File: src/rtl/mul_div_pkg.sv
`default_nettype none
// ============================================================================
//  mul_div_pkg
//  Shared funct3 and FSM state encodings for the iterative RV32M unit.
//  Revision: 1.0
// ============================================================================
package mul_div_pkg;

    localparam logic [2:0] FUNCT3_MUL    = 3'b000;
    localparam logic [2:0] FUNCT3_MULH   = 3'b001;
    localparam logic [2:0] FUNCT3_MULHSU = 3'b010;
    localparam logic [2:0] FUNCT3_MULHU  = 3'b011;
    localparam logic [2:0] FUNCT3_DIV    = 3'b100;
    localparam logic [2:0] FUNCT3_DIVU   = 3'b101;
    localparam logic [2:0] FUNCT3_REM    = 3'b110;
    localparam logic [2:0] FUNCT3_REMU   = 3'b111;

    localparam logic [1:0] ST_IDLE = 2'd0;
    localparam logic [1:0] ST_RUN  = 2'd1;
    localparam logic [1:0] ST_DONE = 2'd2;

endpackage
`default_nettype wire

File: src/rtl/mul_div_step.sv
`default_nettype none
// ============================================================================
//  mul_div_step
//  One shift-add multiply or restoring-divide iteration on {hi, lo}.
//  Revision: 1.0
// ============================================================================
module mul_div_step #(
    parameter int WIDTH = 32
) (
    input  logic             i_is_div,
    input  logic [WIDTH-1:0] i_hi,
    input  logic [WIDTH-1:0] i_lo,
    input  logic [WIDTH-1:0] i_b,
    output logic [WIDTH-1:0] o_hi,
    output logic [WIDTH-1:0] o_lo
);

    logic [WIDTH:0]   w_sum;
    logic [WIDTH:0]   w_shift;
    logic [WIDTH-1:0] w_diff;

    always_comb begin
        w_sum   = {1'b0, i_hi} + {1'b0, {WIDTH{i_lo[0]}} & i_b};
        w_shift = {i_hi, i_lo[WIDTH-1]};
        // Partial remainder stays below the divisor, so W bits hold the difference.
        w_diff  = w_shift[WIDTH-1:0] - i_b;
        if (i_is_div) begin
            if (w_shift >= {1'b0, i_b}) begin
                o_hi = w_diff;
                o_lo = {i_lo[WIDTH-2:0], 1'b1};
            end else begin
                o_hi = w_shift[WIDTH-1:0];
                o_lo = {i_lo[WIDTH-2:0], 1'b0};
            end
        end else begin
            o_hi = w_sum[WIDTH:1];
            o_lo = {w_sum[0], i_lo[WIDTH-1:1]};
        end
    end

endmodule
`default_nettype wire

File: src/rtl/mul_div_unit.sv
`default_nettype none
// ============================================================================
//  mul_div_unit
//  Iterative RV32M multiply/divide with start/busy/done handshake.
//  Revision: 1.0
// ============================================================================
module mul_div_unit
    import mul_div_pkg::*;
#(
    parameter int WIDTH = 32
) (
    input  logic             clk,
    input  logic             reset,
    input  logic             start,
    input  logic [2:0]       funct3,
    input  logic [WIDTH-1:0] operand1,
    input  logic [WIDTH-1:0] operand2,
    output logic             busy,
    output logic             done,
    output logic [WIDTH-1:0] result,
    output logic             zero
);

    localparam int c_CW = $clog2(WIDTH + 1);

    logic [1:0]       r_state;
    logic [c_CW-1:0]  r_count;
    logic [2:0]       r_op;
    logic             r_neg;
    logic             r_special;
    logic [WIDTH-1:0] r_special_val;
    logic [WIDTH-1:0] r_hi, r_lo, r_b;
    logic             r_busy, r_done;
    logic [WIDTH-1:0] r_result;

    logic             w_is_div, w_neg1, w_neg2, w_div0, w_ovf;
    logic [WIDTH-1:0] w_mag1, w_mag2, w_special_val;
    logic [WIDTH-1:0] w_hi_nxt, w_lo_nxt, w_final;
    logic [2*WIDTH-1:0] w_prod;

    mul_div_step #(.WIDTH(WIDTH)) u_step (
        .i_is_div (r_op[2]),
        .i_hi     (r_hi),
        .i_lo     (r_lo),
        .i_b      (r_b),
        .o_hi     (w_hi_nxt),
        .o_lo     (w_lo_nxt)
    );

    // Operand decode, evaluated at the accepting edge only.
    always_comb begin
        w_is_div = funct3[2];
        w_neg1   = operand1[WIDTH-1] & (funct3 == FUNCT3_MULH || funct3 == FUNCT3_MULHSU ||
                                        funct3 == FUNCT3_DIV  || funct3 == FUNCT3_REM);
        w_neg2   = operand2[WIDTH-1] & (funct3 == FUNCT3_MULH || funct3 == FUNCT3_DIV ||
                                        funct3 == FUNCT3_REM);
        w_mag1   = w_neg1 ? -operand1 : operand1;
        w_mag2   = w_neg2 ? -operand2 : operand2;
        w_div0   = w_is_div && (operand2 == '0);
        w_ovf    = (funct3 == FUNCT3_DIV || funct3 == FUNCT3_REM) &&
                   (operand1 == {1'b1, {(WIDTH-1){1'b0}}}) && (operand2 == '1);
        if (w_div0)
            w_special_val = funct3[1] ? operand1 : '1;
        else
            w_special_val = (funct3 == FUNCT3_DIV) ? operand1 : '0;
    end

    always_comb begin
        w_prod = {w_hi_nxt, w_lo_nxt};
        if (r_neg)
            w_prod = -w_prod;
        if (r_special)
            w_final = r_special_val;
        else if (r_op == FUNCT3_MUL)
            w_final = w_prod[WIDTH-1:0];
        else if (!r_op[2])
            w_final = w_prod[2*WIDTH-1:WIDTH];
        else if (r_op[1])
            w_final = r_neg ? -w_hi_nxt : w_hi_nxt;
        else
            w_final = r_neg ? -w_lo_nxt : w_lo_nxt;
    end

    always_ff @(posedge clk or posedge reset) begin
        if (reset) begin
            r_state       <= ST_IDLE;
            r_count       <= '0;
            r_op          <= '0;
            r_neg         <= 1'b0;
            r_special     <= 1'b0;
            r_special_val <= '0;
            r_hi          <= '0;
            r_lo          <= '0;
            r_b           <= '0;
            r_busy        <= 1'b0;
            r_done        <= 1'b0;
            r_result      <= '0;
        end else begin
            r_done <= 1'b0;
            case (r_state)
                ST_IDLE, ST_DONE: begin
                    if (start) begin
                        r_state       <= ST_RUN;
                        r_busy        <= 1'b1;
                        r_count       <= c_CW'(WIDTH);
                        r_op          <= funct3;
                        r_neg         <= (funct3 == FUNCT3_REM) ? w_neg1 : (w_neg1 ^ w_neg2);
                        r_special     <= w_div0 | w_ovf;
                        r_special_val <= w_special_val;
                        r_hi          <= '0;
                        r_lo          <= w_is_div ? w_mag1 : w_mag2;
                        r_b           <= w_is_div ? w_mag2 : w_mag1;
                    end else begin
                        r_state <= ST_IDLE;
                    end
                end
                ST_RUN: begin
                    r_hi    <= w_hi_nxt;
                    r_lo    <= w_lo_nxt;
                    r_count <= r_count - c_CW'(1);
                    if (r_count == c_CW'(1)) begin
                        r_result <= w_final;
                        r_state  <= ST_DONE;
                        r_busy   <= 1'b0;
                        r_done   <= 1'b1;
                    end
                end
                default: r_state <= ST_IDLE;
            endcase
        end
    end

    assign busy   = r_busy;
    assign done   = r_done;
    assign result = r_result;
    assign zero   = (r_result == '0);

endmodule
`default_nettype wire
File: config.mk
export PLATFORM = ihp-sg13g2
export DESIGN_NAME = mul_div_unit
export DESIGN_NICKNAME = d
export VERILOG_FILES = /design/src/rtl/mul_div_pkg.sv /design/src/rtl/mul_div_step.sv /design/src/rtl/mul_div_unit.sv
export SDC_FILE = /design/constraint.sdc
export NUM_CORES = 1
export LEC_CHECK = 0
export ABC_AREA = 1
export BUFFER_PORTS_ARGS = -buffer_cell sg13g2_buf_4
export CORE_MARGIN = 20
export CORE_UTILIZATION = 63
export DETAILED_ROUTE_END_ITERATION = 6
export GPL_TIMING_DRIVEN = 1
export PLACE_DENSITY_LB_ADDON = 0.08
export SLEW_MARGIN = 0
export SYNTH_ARGS = -nofsm -noshare
export SYNTH_HDL_FRONTEND = slang
export SYNTH_HIERARCHICAL = 1
export SYNTH_SLANG_ARGS = --single-unit
File: constraint.sdc
create_clock -name clk -period 4.8 [get_ports clk]
set_input_delay 0.96 -clock clk [delete_from_list [all_inputs] [get_ports clk]]
set_output_delay 0.96 -clock clk [all_outputs]
set_load 0.01 [all_outputs]
==> run metrics, run 1 <==
Synth area leader dfrbpq_1; max-cap viol count 0; Worst Hold Launch r_special_val[22]; DIE AREA 65,500 sq um; root buffer cell buf_8; via/cell ratio 6.73; # Taps 0; TritonCTS clock tree built; HP Class reg -> reg; mean post-synth cell area 11.4 sq um; worst slew pin tran 0.524 ns; Hold Path Sink r_special_val[22]; Die Span Y 256 um; final hold violations 0; setup slack, reg-to-reg 0.31 ns; CTS Sinks 175; CP most frequent cell nand2_2; Tcrit/Tclk final 0.936; vias in the first global route 17,600; routed via count 19,100; Critical Path Start Type flip-flop; core area 45,600 sq um; # rows 56; hold slack 0.300 ns; min cycle time layout 4.49 ns; Setup Viol. Count Final 0; synthesized area 29,400 sq um; post-synth net total 2,648; r2r startpoint r_b[0]; Final GP Congestion 0.583; Routed wire per std cell 28.5 um; critical path class reg -> reg; fmax 223 MHz; Synth cell types 34; Worst EP required 5.05 ns; Yosys top cell area share 0.292; initial core utilization 0.644; hold path depth 2; slew margin rel. 0.791; Slew Limit Fails 0; total CTS buffers 49; 1st-pass router iterations 5; Synth area leaders dfrbpq_1, nand2_1, o21ai_1, a21oi_1, nor2_1; CP arrival 4.74 ns; DRC marker count from the first detailed-route iteration 1,714; drt total wl 80,700 um; n_diodes 0; register area share after synthesis 0.292; Nets 2,890; GR Util All Layers 0.161; Post-CTS Hold Buffers 0; P per Cell Area 354 nW/um^2; global route total overflow 0; status finished with violations; first-pass GRT wire length 122,000 um; initial antenna violation count 0; Max FO, Critical Path 8; cell count of the worst reg-to-reg path 49; Area Overhead vs Synth 11.5%; Worst-path clk slew 0.03 ns; num ports 105; slowest cell on the critical path dfrbpq_1; input/output buffers 104; worst r2r dst result[12]; Clock Path Buffers 3; largest net degree at the start of global routing 17; leakage 0.981 uW; failing checks max-fanout violations; count of state elements after synthesis 175; Crit path largest cell delay 0.26 ns; post-route clock skew 0.0384 ns; Max H-tree Level 5; kind of end point of the critical path flip-flop; insertion delay to the later sink of the worst-skew pair 0.40 ns; DP HPWL 66,800 um; DRC viols 0; max-fanout violation count 1; ratio of cells with drive above 1 in the final layout 0.0900; Syn Inst Count 2,578; Antenna Violating Nets Remaining 0; setup TNS 0 ns; yosys warns 4; Die Span X 256 um; VDD IR max 24.7 mV
## power by group
part	switching [uW]	total (uW)	internal, uW
clock	522	1520	1000
sequential	462	3340	2880
combinational	4450	6740	2290
total	5430	11600	6170
## worst max-delay path, delay by kind of cell, from the launching register on
kind | cells | cell delay [ns]
AOI/OAI and AO/OA | 7 | 0.87
and+or+nand+nor | 40 | 2.94
DFF | 1 | 0.26
buffers and inverters | 2 | 0.30
## routing by layer
layer / share of wire / global-route usage / wire (um)
Metal5: 0.0042 / 0 / 338
Metal4: 0.12 / 0.0294 / 9940
Metal3: 0.43 / 0.247 / 34900
Metal2: 0.44 / 0.384 / 35400
## Yosys cell counts
| cell | count |
|---|---|
| a21oi_2 | 1 |
| nor3_1 | 52 |
| buf_8 | 20 |
| xnor2_1 | 100 |
| xor2_1 | 18 |
| nor2_2 | 5 |
| buf_16 | 1 |
| a221oi_1 | 3 |
| nor2_1 | 235 |
| nand2_2 | 57 |
| buf_2 | 1 |
| and2_1 | 14 |
| nor2b_2 | 5 |
| a21oi_1 | 261 |
| nand4_1 | 30 |
| buf_1 | 98 |
| nor2b_1 | 44 |
| nand3_1 | 176 |
| dlygate4sd2_1 | 2 |
| nand2b_1 | 71 |
| inv_4 | 3 |
| and3_1 | 4 |
| nand3b_1 | 19 |
| nor4_1 | 15 |
| inv_2 | 3 |
| inv_1 | 264 |
| dfrbpq_1 | 175 |
| o21ai_1 | 270 |
| nor3_2 | 6 |
| a21o_1 | 18 |
| buf_4 | 7 |
| nand2_1 | 548 |
| nand2b_2 | 1 |
| a22oi_1 | 51 |
## stage by stage
step	utilization	total power [uW]	cell area, sq um	setup WS, ns	instances
finish	0.718	11600	32700	0.309	2833
global route	0.718	12300	32700	-0.0159	2833
CTS	0.713	11300	32500	0.131	2816
detailed placement	0.678	9720	30900	0.156	2752
global placement	0.678	9580	30900	0.388	2752
floorplan	-	7820	29400	0.659	2578
## state kept, by name, indices dropped and copies added, names as in the netlist, 2 cells and up
register       count
r_op               3
r_lo              32
r_count            6
r_b               32
result            32
r_hi              32
r_special_val     32
r_state            2
## area by class of cell
class | count | area [sq um]
multi-input cells | 2004 | 18000
fillers | 2350 | 12900
repair buffers | 320 | 3090
clock inverters | 15 | 81.6
clock buffers | 49 | 1500
flip-flops and latches | 175 | 8570
inverters | 270 | 1490
## placed cells by master (no fill, tap or decap), types with 16 or more instances in the layout
cell type and count:
dfrbpq_1 175, nand2b_1 71, nand2_2 61, nand3_1 176
nor3_1 50, nand3b_1 19, a21o_1 17, xor2_1 18
xnor2_1 100, nand2_1 544, buf_8 33, inv_1 278
o21ai_1 270, a22oi_1 51, buf_4 104, buf_16 16
nor2b_1 43, buf_1 211, a21oi_1 259, nand4_1 30
nor2_1 231
## kinds of logic (layout without fill, tap and decap cells)
group / after synthesis / in the layout / share of synthesized area
buffers and inverters: 399 / 654 / 0.0974
AO/OA/AOI/OAI: 604 / 604 / 0.193
AND/OR/NAND/NOR: 1282 / 1282 / 0.360
XOR/XNOR: 118 / 118 / 0.0583
flip-flops: 175 / 175 / 0.292
## timing repair
item,CTS,global route
setup endpoints to repair,0,29
gates resized for setup,0,19
setup buffers,0,17
## worst max path at each step
stage          startpoint    endpoint  cells past startpoint
2_1_floorplan       reset        busy                      1
6_report           r_b[0]  result[12]                     49
3_5_place_dp       r_b[0]  result[12]                     49
4_1_cts            r_b[0]  result[12]                     49
5_1_grt           r_hi[0]  result[29]                     54
3_3_place_gp       r_b[0]  result[10]                     48
Power figures use the tool's default switching activity.
==> inputs of run 2 (changes only) <==
--- a/config.mk
+++ b/config.mk
@@ -8,7 +8,7 @@
 export ABC_AREA = 1
 export BUFFER_PORTS_ARGS = -buffer_cell sg13g2_buf_4
 export CORE_MARGIN = 20
-export CORE_UTILIZATION = 63
+export CORE_UTILIZATION = 25
 export DETAILED_ROUTE_END_ITERATION = 6
 export GPL_TIMING_DRIVEN = 1
 export PLACE_DENSITY_LB_ADDON = 0.08
==> constraint.sdc (replaced) <==
create_clock -name clk -period 5.7 [get_ports clk]
set_input_delay 1.14 -clock clk [delete_from_list [all_inputs] [get_ports clk]]
set_output_delay 1.14 -clock clk [all_outputs]
set_load 0.01 [all_outputs]
==> run metrics, run 2 (synthesis gave the netlist of run 1 again) <==
status finished with violations; failing checks max-fanout violations; DIE AREA 146,000 sq um (+120%); root buffer cell buf_16; CP most frequent cell nand2_1; commonest cells after routing, fill and taps aside nand2_1, inv_1, o21ai_1; Worst-path clk slew 0.02 ns (about the same); Die Span X 383 um (+50%); # rows 89 (+59%); DP HPWL 88,100 um (+32%); setup TNS 0 ns (unchanged); Slew Limit Fails 0 (unchanged); DRC marker count from the first detailed-route iteration 1,033 (-40%); DRC viols 0 (unchanged); GR Metal2 Demand/Resource 0.208 (-0.176); leading cell type in the layout, fill and taps excluded nand2_1; Nets 2,874 (-0.55%); Worst EP required 5.88 ns (+0.83 ns); Area Overhead vs Synth 13.3%; 1st-pass router iterations 4 (-1); core area 115,000 sq um (+150%); Max H-tree Level 5 (unchanged); DR WL Metal4 2550 um (-74%); min cycle time layout 5.09 ns (+0.597 ns); CTS resizes 0 (unchanged); slowest cell on the critical path nand4_1; wire length on Metal3 48,300 um (+38%); Critical Path Start Type flip-flop; CP arrival 5.27 ns (+0.53 ns); largest net degree at the start of global routing 17 (unchanged); Max FO, Critical Path 7 (-1); routed via count 17,900 (-6.0%); vias in the first global route 18,000 (+2.1%); RSZ-0062 raised after global routing no; max-cap viol count 0 (unchanged); n_diodes 0 (unchanged); insertion delay to the later sink of the worst-skew pair 0.31 ns (-0.09 ns); input/output buffers 104 (unchanged); first-pass GRT wire length 144,000 um (+19%); Final GP Congestion 0.510 (-13%); Crit path largest cell delay 0.26 ns (about the same); max-fanout violation count 1 (unchanged); TritonCTS clock tree built; HP Class reg -> reg; Antenna Violating Nets Remaining 0 (unchanged); GR peak layer Metal2; via/cell ratio 6.37 (-5.5%); total CTS buffers 49 (unchanged); Crit path buffers/inverters 1 (-1); post-route clock skew 0.0154 ns (-0.0230 ns); Die Span Y 383 um (+50%); slew margin rel. 0.744 (-0.0469); kind of end point of the critical path flip-flop; ratio of cells with drive above 1 in the final layout 0.0838 (-0.00623); critical path class reg -> reg; CP top delay family simple AND/OR/NAND/NOR gates; # fillers 8,139 (+250%); worst slew pin tran 0.642 ns (+0.117 ns); Routed wire per std cell 36.2 um (+27%); drt total wl 102,000 um (+26%); CTS Sinks 175 (unchanged); initial core utilization 0.255 (-0.389); Metal3 Use GR 0.153 (-0.0938); Setup Viol. Count Final 0 (unchanged); num ports 105 (unchanged); GR Util All Layers 0.0893 (-0.0714); # Taps 0 (unchanged); Tcrit/Tclk final 0.893 (-0.0429); Metal4 Use GR 0.0000855 (-0.0293); final hold violations 0 (unchanged); DRT Metal2 WL 51,000 um (+44%); Clock Path Buffers 3 (unchanged); initial antenna violation count 0 (unchanged); fmax 197 MHz (-12%); global route total overflow 0 (unchanged); Post-CTS Hold Buffers 0 (unchanged)
run 2: tightest hold or removal path, delay by kind of cell (launching register included):
family / cells / cell delay (ns)
simple gates: 2 / 0.08
flops: 1 / 0.17
run 2: final cells by class:
type	count	area (sq um)	share of cell area
Multi-Input combinational cell	2004	17900	0.539
Sequential cell	175	8570	0.258
Timing Repair Buffer	304	2980	0.0894
Clock buffer	49	2220	0.0668
Inverter	270	1490	0.0448
Clock inverter	15	81.6	0.00245
run 2: per-layer routing:
metal,part of all wire,vias to the layer above
Metal4,0.025,12
Metal1,-,9058
Metal2,0.50,8449
Metal5,0.0012,-
Metal3,0.47,415
run 2: per-stage QoR:
step / utilization / cell area (sq um) / hold slack, ns / setup WS (ns) / cells
6_report: 0.289 / 33300 / 0.292 / 0.612 / 2817
5_1_grt: 0.289 / 33300 / 0.312 / 0.126 / 2817
4_1_cts: 0.289 / 33200 / 0.298 / 0.576 / 2815
3_5_place_dp: 0.269 / 30900 / 0.290 / 0.560 / 2751
3_3_place_gp: 0.269 / 30900 / 0.288 / 0.721 / 2751
2_1_floorplan: - / 29400 / 0.269 / 1.38 / 2578
run 2: final timing paths:
check                                        from                end  slack (ns)  cells past startpoint
worst min-delay path            r_special_val[24]  r_special_val[24]        0.29                      2
worst max register to register             r_b[0]         result[20]        0.61                     50
worst max-delay path                       r_b[0]         result[20]        0.61                     50
min in group asynchronous                   reset  r_special_val[13]        1.21                      2
worst min register to register  r_special_val[24]  r_special_val[24]        0.29                      2
max in group asynchronous                   reset            r_b[25]        3.18                      7
run 2: repair_timing:
action / 4_1_cts / 5_1_grt
endpoints found under the hold margin: 0 / 0
setup buffers: 0 / 2
setup endpoints to repair: 0 / 2
Power of run 2 is not shown: default switching activity piles up to over one toggle a cycle in this logic, so the estimate is an artifact.
==> inputs of run 3 (changes only) <==
--- a/config.mk
+++ b/config.mk
@@ -7,10 +7,12 @@
 export LEC_CHECK = 0
 export ABC_AREA = 1
 export BUFFER_PORTS_ARGS = -buffer_cell sg13g2_buf_4
+export CELL_PAD_IN_SITES_DETAIL_PLACEMENT = 2
+export CELL_PAD_IN_SITES_GLOBAL_PLACEMENT = 2
 export CORE_MARGIN = 20
 export CORE_UTILIZATION = 25
 export DETAILED_ROUTE_END_ITERATION = 6
-export GPL_TIMING_DRIVEN = 1
+export GPL_TIMING_DRIVEN = 0
 export PLACE_DENSITY_LB_ADDON = 0.08
 export SLEW_MARGIN = 0
 export SYNTH_ARGS = -nofsm -noshare
==> run metrics, run 3 (synthesis gave the netlist of run 1 again) <==
Layout Cells excl Fill 2,908 (+3.2%); root buffer cell buf_16; vias in the first global route 20,000 (+11%); min cycle time layout 5.23 ns (+0.147 ns); Area Overhead vs Synth 17.3%; fmax 191 MHz (-2.8%); Max FO, Critical Path 8 (+1); status finished with violations; Die Span Y 383 um (unchanged); 1st-pass router iterations 5 (+1); max-cap viol count 0 (unchanged); core area 115,000 sq um (unchanged); max-fanout violation count 1 (unchanged); global route total overflow 0 (unchanged); slew margin rel. 0.805 (+0.0610); CP top delay family simple AND/OR/NAND/NOR gates; P per Cell Area 323 nW/um^2; DP HPWL 105,000 um (+19%); Worst EP required 5.88 ns (about the same); Critical Path Start Type flip-flop; Setup Viol. Count Final 0 (unchanged); DIE AREA 146,000 sq um (unchanged); Crit path buffers/inverters 6 (+5); n_diodes 0 (unchanged); ratio of cells with drive above 1 in the final layout 0.0987 (+0.0149); leakage 5.11 uW; critical path class reg -> reg; DRC marker count from the first detailed-route iteration 1,053 (+1.9%); leading cell type in the layout, fill and taps excluded nand2_1; HP Class reg -> reg; input/output buffers 102 (-1.9%); Worst Slack Setup Final 0.465 ns (-0.147 ns); post-route clock skew 0.0217 ns (+0.00632 ns); first-pass GRT wire length 173,000 um (+20%); VDD IR max 8.35 mV; setup TNS 0 ns (unchanged); routed via count 19,100 (+6.3%); worst slew pin tran 0.489 ns (-0.153 ns); Slew Limit Fails 0 (unchanged); drt total wl 123,000 um (+20%); pre-CTS setup slack -0.355 ns (-0.915 ns); TritonCTS clock tree built; # Taps 0 (unchanged); slowest cell on the critical path o21ai_1; initial core utilization 0.255 (unchanged); Inst Count DP 2,821 (+2.5%); Tcrit/Tclk final 0.918 (+0.0257); commonest cells after routing, fill and taps aside nand2_1, inv_1, o21ai_1; num ports 105 (unchanged); Max H-tree Level 5 (unchanged); failing checks max-fanout violations; via/cell ratio 6.56 (+3.0%); GR Util All Layers 0.108 (+0.0183); Final GP Congestion 0.510 (about the same); Antenna Violating Nets Remaining 0 (unchanged); Routed wire per std cell 42.3 um (+17%); DRC viols 0 (unchanged); Die Span X 383 um (unchanged); final hold violations 0 (unchanged); # fillers 8,585 (+5.5%); hold slack 0.297 ns (+0.00481 ns); largest net degree at the start of global routing 17 (unchanged); Clock Path Buffers 3 (unchanged); CTS Sinks 175 (unchanged); dpl cell area 31,900 sq um (+3.0%); kind of end point of the critical path flip-flop; final instance area 34,400 sq um (+3.5%); Nets 2,965 (+3.2%); total CTS buffers 49 (unchanged); CP arrival 5.41 ns (+0.14 ns); # rows 89 (unchanged); insertion delay to the later sink of the worst-skew pair 0.32 ns (about the same); Worst-path clk slew 0.02 ns (about the same); initial antenna violation count 0 (unchanged); Crit path largest cell delay 0.38 ns (+0.12 ns)
[run 3: cell count changes in the layout (fill, tap and decap cells not counted), moves of 2 or more]
cell and delta:
nor2_1 -5, nand2_2 +3, buf_1 +54, a21oi_1 -3, dfrbpq_1 -2, dlygate4sd2_1 +2, dfrbpq_2 +2, nand2_1 -3
buf_8 +21, nor2_2 +5, a21oi_2 +3, buf_4 +4, buf_2 +9
[run 3: what timing repair did]
| action | 4_1_cts | 5_1_grt |
|---|---|---|
| gates resized for setup | 3 | 22 |
| pin swaps | 4 | 9 |
| setup buffers | 3 | 20 |
| hold buffers | 0 | 0 |
| endpoints found under the setup margin | 16 | 30 |
[run 3: final timing paths]
kind	depth (start not counted)	start	slack [ns]	end
worst max-delay path	52	r_hi[1]	0.47	result[12]
worst min-delay path	2	r_special_val[29]	0.30	r_special_val[29]
worst max register to register	52	r_hi[1]	0.47	result[12]
min in group asynchronous	4	reset	1.64	r_b[20]
max in group asynchronous	6	reset	3.34	r_b[19]
worst min register to register	2	r_special_val[29]	0.30	r_special_val[29]
[run 3: tightest hold or removal path, cell delays in order (launching register included)]
cell,delay (ns)
dfrbpq_1,0.18
nand2_1,0.04
nand2_1,0.04
[run 3: report_power, final]
group | internal [uW] | switching (uW)
Combinational | 2110 | 4370
Sequential | 2430 | 417
Clock | 1250 | 546
Total | 5790 | 5330
[run 3: per-layer routing]
metal / GRT usage / up-vias / wire (um)
Metal5: 0 / - / 47
Metal4: 0.00325 / 10 / 4470
Metal3: 0.166 / 402 / 53300
Metal2: 0.271 / 9394 / 65100
Metal1: - / 9257 / -
[run 3: stage by stage]
step,power (uW),util
finish,11100,0.299
global route,12000,0.299
CTS,11000,0.297
detailed placement,9190,0.277
global placement,8900,0.268
floorplan,6580,-
[run 3: layout make-up]
class                   instances  area (sq um)  share of cell area
multi-input cells            2004         18000               0.522
plain buffers                 129          1370              0.0398
clock buffers                  49          2220              0.0645
inverters                     270          1490              0.0433
clock inverters                15          81.6             0.00237
repair buffers                266          2710              0.0786
flip-flops and latches        175          8580               0.249
